## config.mk

```make
export PLATFORM = asap7
export DESIGN_NAME = alarm_ring_ctrl
export DESIGN_NICKNAME = d
export VERILOG_FILES = /design/src/rtl/alarm_pkg.sv /design/src/rtl/btn_debounce.sv /design/src/rtl/alarm_ring_ctrl.sv
export SDC_FILE = /design/constraint.sdc
export NUM_CORES = 1
export LEC_CHECK = 0
export BUFFER_PORTS_ARGS = -buffer_cell BUFx2_ASAP7_75t_R
export CORE_ASPECT_RATIO = 0.5
export CORE_UTILIZATION = 55
export CORNER = TC
export CTS_BUF_LIST = BUFx8_ASAP7_75t_R
export DETAILED_ROUTE_END_ITERATION = 12
export GPL_TIMING_DRIVEN = 0
export PLACE_DENSITY = 0.74
export SLEW_MARGIN = 20
export SYNTH_ARGS = -nofsm -noshare
export SYNTH_HDL_FRONTEND = slang
export SYNTH_SLANG_ARGS = --single-unit
```

## constraint.sdc

```tcl
# times in ps, capacitances in fF
create_clock -name clk -period 405 [get_ports clk]
set_input_delay 81 -clock clk [delete_from_list [all_inputs] [get_ports clk]]
set_output_delay 81 -clock clk [all_outputs]
set_load 3 [all_outputs]
```

## src/rtl/alarm_pkg.sv

```systemverilog
// Shared definitions for the alarm ring controller: FSM state encoding,
// the snooze counter width and a helper for sizing tick timers.
package alarm_pkg;

    typedef enum logic [1:0] {
        ST_IDLE   = 2'd0,
        ST_RING   = 2'd1,
        ST_SNOOZE = 2'd2,
        ST_DONE   = 2'd3
    } alarm_state_t;

    // Width of the per-event snooze counter (MAX_SNOOZE is limited to 0..3).
    localparam int SNOOZE_USED_W = 2;

    // Bits needed to hold 0..max_val without wrapping (at least one bit).
    function automatic int cnt_width(input int max_val);
        return (max_val < 1) ? 1 : $clog2(max_val + 1);
    endfunction

endpackage

```

## src/rtl/btn_debounce.sv

```systemverilog
// Push-button conditioner: 2-flop synchronizer, stability counter and a
// debounced level. A debounced rising level produces a one-cycle press pulse;
// releases are filtered the same way but produce no pulse.
module btn_debounce #(
    parameter int DEBOUNCE_CYCLES = 500000
) (
    input  logic clk,
    input  logic rst,
    input  logic btn,
    output logic press
);

    localparam int CW = (DEBOUNCE_CYCLES < 2) ? 1 : $clog2(DEBOUNCE_CYCLES + 1);
    localparam logic [CW-1:0] LAST_CNT = CW'(DEBOUNCE_CYCLES - 1);

    logic          sync1_q;
    logic          sync2_q;
    logic          level_q;
    logic          level_dly_q;
    logic          press_q;
    logic [CW-1:0] cnt_q;

    // Synchronize, count consecutive samples that disagree with the accepted
    // level, flip the level on the DEBOUNCE_CYCLES-th one, and pulse on rises.
    always_ff @(posedge clk) begin
        if (rst) begin
            sync1_q     <= 1'b0;
            sync2_q     <= 1'b0;
            level_q     <= 1'b0;
            level_dly_q <= 1'b0;
            press_q     <= 1'b0;
            cnt_q       <= '0;
        end else begin
            sync1_q     <= btn;
            sync2_q     <= sync1_q;
            level_dly_q <= level_q;
            press_q     <= level_q & ~level_dly_q;
            if (sync2_q == level_q) begin
                cnt_q <= '0;
            end else if (cnt_q == LAST_CNT) begin
                level_q <= sync2_q;
                cnt_q   <= '0;
            end else begin
                cnt_q <= cnt_q + CW'(1);
            end
        end
    end

    assign press = press_q;

endmodule

```

## src/rtl/alarm_ring_ctrl.sv

```systemverilog
// Turns the alarm-clock match level into a ring sequence: buzzer enable,
// blinking indicator, bounded snooze, stop and automatic silence on timeout.
// Timebase is the one-cycle tick enable from the frequency divider.
module alarm_ring_ctrl
    import alarm_pkg::*;
#(
    parameter int DEBOUNCE_CYCLES    = 500000,
    parameter int SNOOZE_TICKS       = 5,
    parameter int RING_TIMEOUT_TICKS = 30,
    parameter int MAX_SNOOZE         = 3
) (
    input  logic                     clk,
    input  logic                     rst,
    input  logic                     tick,
    input  logic                     alarm_match,
    input  logic                     btn_snooze,
    input  logic                     btn_stop,
    output logic                     ring,
    output logic                     blink,
    output logic                     snoozing,
    output logic [SNOOZE_USED_W-1:0] snooze_used,
    output alarm_state_t             state_dbg
);

    localparam int RW = cnt_width(RING_TIMEOUT_TICKS);
    localparam int SW = cnt_width(SNOOZE_TICKS);
    localparam logic [RW-1:0]            RING_LIMIT   = RW'(RING_TIMEOUT_TICKS);
    localparam logic [SW-1:0]            SNOOZE_LIMIT = SW'(SNOOZE_TICKS);
    localparam logic [SNOOZE_USED_W-1:0] SNOOZE_MAX   = SNOOZE_USED_W'(MAX_SNOOZE);

    logic snooze_press;
    logic stop_press;

    alarm_state_t             state_q;
    logic                     ring_q;
    logic                     blink_q;
    logic                     snoozing_q;
    logic [SNOOZE_USED_W-1:0] snooze_used_q;
    logic [RW-1:0]            ring_timer_q;
    logic [RW-1:0]            ring_timer_d;
    logic [SW-1:0]            snooze_timer_q;
    logic [SW-1:0]            snooze_timer_d;
    logic                     match_q;
    logic                     match_prev_q;
    logic                     match_rise;

    btn_debounce #(.DEBOUNCE_CYCLES(DEBOUNCE_CYCLES)) u_snooze_db (
        .clk   (clk),
        .rst   (rst),
        .btn   (btn_snooze),
        .press (snooze_press)
    );

    btn_debounce #(.DEBOUNCE_CYCLES(DEBOUNCE_CYCLES)) u_stop_db (
        .clk   (clk),
        .rst   (rst),
        .btn   (btn_stop),
        .press (stop_press)
    );

    // Next timer values and the registered-match rise detector.
    always_comb begin
        ring_timer_d   = ring_timer_q + RW'(1);
        snooze_timer_d = snooze_timer_q + SW'(1);
        match_rise     = match_q & ~match_prev_q;
    end

    // Ring FSM with its timers and registered outputs. Reset loads the match
    // history as "high" so a match level still held after reset cannot be
    // taken for a new rise; it must fall and rise again.
    always_ff @(posedge clk) begin
        if (rst) begin
            state_q        <= ST_IDLE;
            ring_q         <= 1'b0;
            blink_q        <= 1'b0;
            snoozing_q     <= 1'b0;
            snooze_used_q  <= '0;
            ring_timer_q   <= '0;
            snooze_timer_q <= '0;
            match_q        <= 1'b1;
            match_prev_q   <= 1'b1;
        end else begin
            match_q      <= alarm_match;
            match_prev_q <= match_q;
            case (state_q)
                ST_IDLE: begin
                    if (match_rise) begin
                        state_q        <= ST_RING;
                        ring_q         <= 1'b1;
                        blink_q        <= 1'b1;
                        ring_timer_q   <= '0;
                        snooze_timer_q <= '0;
                        snooze_used_q  <= '0;
                    end
                end
                ST_RING: begin
                    // Stop beats everything; a timeout tick beats snooze.
                    if (stop_press || (tick && ring_timer_d == RING_LIMIT)) begin
                        state_q <= ST_DONE;
                        ring_q  <= 1'b0;
                        blink_q <= 1'b0;
                    end else if (snooze_press && snooze_used_q < SNOOZE_MAX) begin
                        state_q        <= ST_SNOOZE;
                        ring_q         <= 1'b0;
                        blink_q        <= 1'b0;
                        snoozing_q     <= 1'b1;
                        snooze_used_q  <= snooze_used_q + SNOOZE_USED_W'(1);
                        snooze_timer_q <= '0;
                    end else if (tick) begin
                        ring_timer_q <= ring_timer_d;
                        blink_q      <= ~blink_q;
                    end
                end
                ST_SNOOZE: begin
                    if (stop_press) begin
                        state_q    <= ST_DONE;
                        snoozing_q <= 1'b0;
                    end else if (tick) begin
                        if (snooze_timer_d == SNOOZE_LIMIT) begin
                            state_q      <= ST_RING;
                            ring_q       <= 1'b1;
                            blink_q      <= 1'b1;
                            snoozing_q   <= 1'b0;
                            ring_timer_q <= '0;
                        end else begin
                            snooze_timer_q <= snooze_timer_d;
                        end
                    end
                end
                ST_DONE: begin
                    if (!match_q) begin
                        state_q       <= ST_IDLE;
                        snooze_used_q <= '0;
                    end
                end
                default: state_q <= ST_IDLE;
            endcase
        end
    end

    assign ring        = ring_q;
    assign blink       = blink_q;
    assign snoozing    = snoozing_q;
    assign snooze_used = snooze_used_q;
    assign state_dbg   = state_q;

endmodule

```

==> run_results.csv <==
group,metric,value,unit
timing,finalCriticalPeriod,324,ps
route,vias,3033,
power,switchingPower,105,µW
power,p_leak,44.2,nW
route,drtPass1Iterations,4,
timing,rsz0062_at_grt,"false",
power,p_clk_share,37.1,%
timing,skew,2.62,ps
synth,synth_comb_area_leader,"simple AND/OR/NAND/NOR gates",
clock_tree,clkSlewWorstSetupHoldPaths,14,ps
route,wl_m3,375,µm
route,wirelength_m2,297,µm
clock_tree,cts_resized,0,
worst_setup_path,crit_top_cell,"OR5x1",
route,antenna_left,0,
timing,final-hold-violation-count,0,
clock_tree,cts_buffers,9,
timing,fin_crit_sh,80.0,%
grt,grt_pass1_vias,2895,
final_layout,drive_gt1_share,25.7,%
timing,slew_violations,0,
synth,synth_compound_area_share,13.0,%
power,power,427,µW
floorplanning,die_w,14.8,µm
worst_setup_path,critPathBufInv,1,
synth,ys.flop_type,"DFFHQNx1",
placed_design,dpl.hpwl,533,µm
synth,synth_cells,344,
synth,yosys.area_share.adder,0,%
hold_path,min_path_type,"in -> reg",
synth,synth_cell_types,32,
worst_setup_path,cp.arrival,365,ps
route,dr_wl_m4,59,µm
clock_tree,cts_tree,"done",
grt,grt_first_pass_wirelength,1240,µm
synth,ys_top_cells_by_count,"65 x DFFHQNx1, 39 x AND3x1, 34 x INVx1, 29 x NAND2x1, 21 x OR4x1",
route,wl_per_cell,1.81,µm
timing,holdWs,47.9,ps
power,netSwitchingFraction,24.6,%
power,irDropWorstVdd,3.84,mV
run_status,status,"complete, no violations",
synth,async_flop_share,0,%
route,drc_errors,0,
worst_setup_path,critPathTopFamily,"simple AND/OR/NAND/NOR gates",
placed_design,gp_congestion,0.601,
floorplanning,initial_utilization,56.9,%
timing,max_slew.worst_pin.slew,70.8,ps
synth,netlist.area_leader.share,42.1,%
timing,finalSetupViolCount,0,
timing,maxClockFrequency,3090,MHz
floorplanning,die_h,8.40,µm
final_layout,final_nets,372,
synth,avgSynthCellArea,0.131,µm²
grt,grt_max_degree,11,
clock_tree,numClockSinks,65,
clock_tree,hold_buffers,0,
worst_setup_path,slowest_delay,67,ps
synth,synth_seq_area_share,42.1,%
power,intPower,322,µW
worst_setup_path,required,446,ps
synth,synth_seq_cells,65,
power,p_seq_share,47.0,%
clock_tree,clk_path_buf_depth,2,
floorplanning,core_area,79.1,µm²
synth,synthXorXnorAreaFrac,3.56,%
worst_setup_path,worstPathCellList,"OR5x1 -> BUFx3 -> OR4x1 -> OR5x1 -> XOR2x2 -> AND2x4",
synth,yosysMostFrequentCell,"DFFHQNx1",
power,cellPowerDensity,8670,nW/µm²
route,drt-initial-drc-count,103,
timing,slew_headroom,77.9,%
final_layout,antenna_cells,0,
worst_setup_path,worstSetupEndpointType,"flop",
floorplanning,io_pins,13,
floorplanning,rows,23,
worst_setup_path,start_kind,"flop",
worst_setup_path,cp_max_fo,10,
flow_run,maxCapViolCount,0,
synth,yosys.area_share.simple,35.7,%
route,routed_wl,753,µm
worst_setup_path,slowest_stage,"DFFHQNx1",
final_layout,nFillCells,386,
floorplanning,dieArea,124,µm²
timing,fin_setup_tns,0,ps
final_layout,syn2layout_area_growth,9.33,%
synth,synth_top_area_cell,"DFFHQNx1",
clock_tree,worstSkewPairLatency,53,ps
grt,grt_overflow,0,
grt,grt_util_all_layers,7.91,%
clock_tree,cts_setup_buffers,0,
placed_design,placed_area,47.2,µm²
power,combPwrFrac,16.0,%
synth,syn_nets,350,
placed_design,io_buffer_count,11,
clock_tree,clock-root-buffer,"BUFx8",
worst_setup_path,crit_type,"reg -> reg",
clock_tree,htreeDepth,3,
final_layout,final_area,49.2,µm²
synth,netlist_top_cells_area,"DFFHQNx1 42%, AND3x1 7.6%, NAND2x1 5.6%",
route,routed_via_density,7.31,
synth,ys_warn_count,1,
synth,synth.cell_area,45.0,µm²
==> cell usage in the layout, fill, tap and decap left out <==
master,instances
INVx1,37
OA21x2,9
NAND2x1,29
OR3x1,19
OA211x2,7
AND4x1,4
BUFx6f,1
BUFx2,20
AO32x1,9
AND3x1,39
AO221x1,3
AOI21x1,4
AND2x4,1
AO31x2,1
OR5x1,7
OR4x1,21
XOR2x2,6
NOR2x1,16
INVx2,1
AND2x2,19
OA31x2,1
OAI21x1,8
OR2x2,11
DFFHQNx1,65
AND5x1,3
BUFx8,11
BUFx3,2
AO21x1,5
AOI211x1,2
NAND3x1,1
NOR3x1,2
XNOR2x2,4
AND3x2,1
==> routing by layer <==
layer / track usage (%) / part of all wire [%]
M7: 0 / 0
M6: 0 / 0
M5: 2.58 / 2.7
M4: 3.33 / 7.8
M3: 16.0 / 50
M2: 16.7 / 39
==> final timing paths <==
kind,startpoint,end,slack (ps),cells after the start
setup / recovery,u_snooze_db.cnt_q[0]$_SDFF_PP0_,u_snooze_db.cnt_q[18]$_SDFF_PP0_,81,6
hold / removal,btn_stop,u_stop_db.sync1_q$_SDFF_PP0_,48,2
setup reg to reg,u_snooze_db.cnt_q[0]$_SDFF_PP0_,u_snooze_db.cnt_q[18]$_SDFF_PP0_,81,6
hold reg to reg,u_snooze_db.sync1_q$_SDFF_PP0_,u_snooze_db.sync2_q$_SDFF_PP0_,48,1
==> cell families after synthesis <==
| group | Yosys count |
|---|---|
| buffers and inverters | 47 |
| AO/OA/AOI/OAI | 49 |
| XOR/XNOR | 10 |
| AND/OR/NAND/NOR | 173 |
| flip-flops | 65 |
==> stage by stage <==
| step | instances | worst slack [ps] | util [%] |
|---|---|---|---|
| 5_1_grt | 415 | 73.6 | 62.2 |
| 3_3_place_gp | 401 | 87.2 | 59.6 |
| 2_1_floorplan | 344 | 96.8 | - |
| 4_1_cts | 415 | 82.9 | 62.2 |
| 3_5_place_dp | 401 | 82.6 | 59.6 |
| 6_report | 415 | 81.1 | 62.2 |
==> worst reg2reg max path: cells and delay by family, from the launching register on <==
family / cells / stage delay (ps)
simple gates: 4 / 180
buf+inv: 1 / 28
xor+xnor: 1 / 38
flops: 1 / 67
==> registers in the layout (all words and copies together) (netlist names), 2 cells and up <==
register,count
u_snooze_db.cnt_q,19
u_stop_db.cnt_q,19
ring_timer_q,5
snooze_timer_q,3
snooze_used,2
state_dbg,2
==> power groups by stage <==
stage / clock network [mW] / registers [mW] / logic, mW
after floorplan: 0 / 0.206 / 0.0571
after global placement: 0 / 0.206 / 0.0663
after detailed placement: 0 / 0.206 / 0.0672
after CTS: 0.160 / 0.200 / 0.0677
after global routing: 0.166 / 0.200 / 0.0710
final: 0.158 / 0.200 / 0.0681
==> cell type report <==
type	instances	area (µm²)	share of cell area [%]
Buffer	12	0.977	1.98
Tap cell	46	1.34	2.73
Timing Repair Buffer	11	0.802	1.63
Clock inverter	3	0.131	0.267
Clock buffer	11	1.92	3.91
Sequential cell	65	19.0	38.5
Inverter	35	1.55	3.14
Multi-Input combinational cell	232	23.5	47.8
Power figures use the tool's default switching activity.
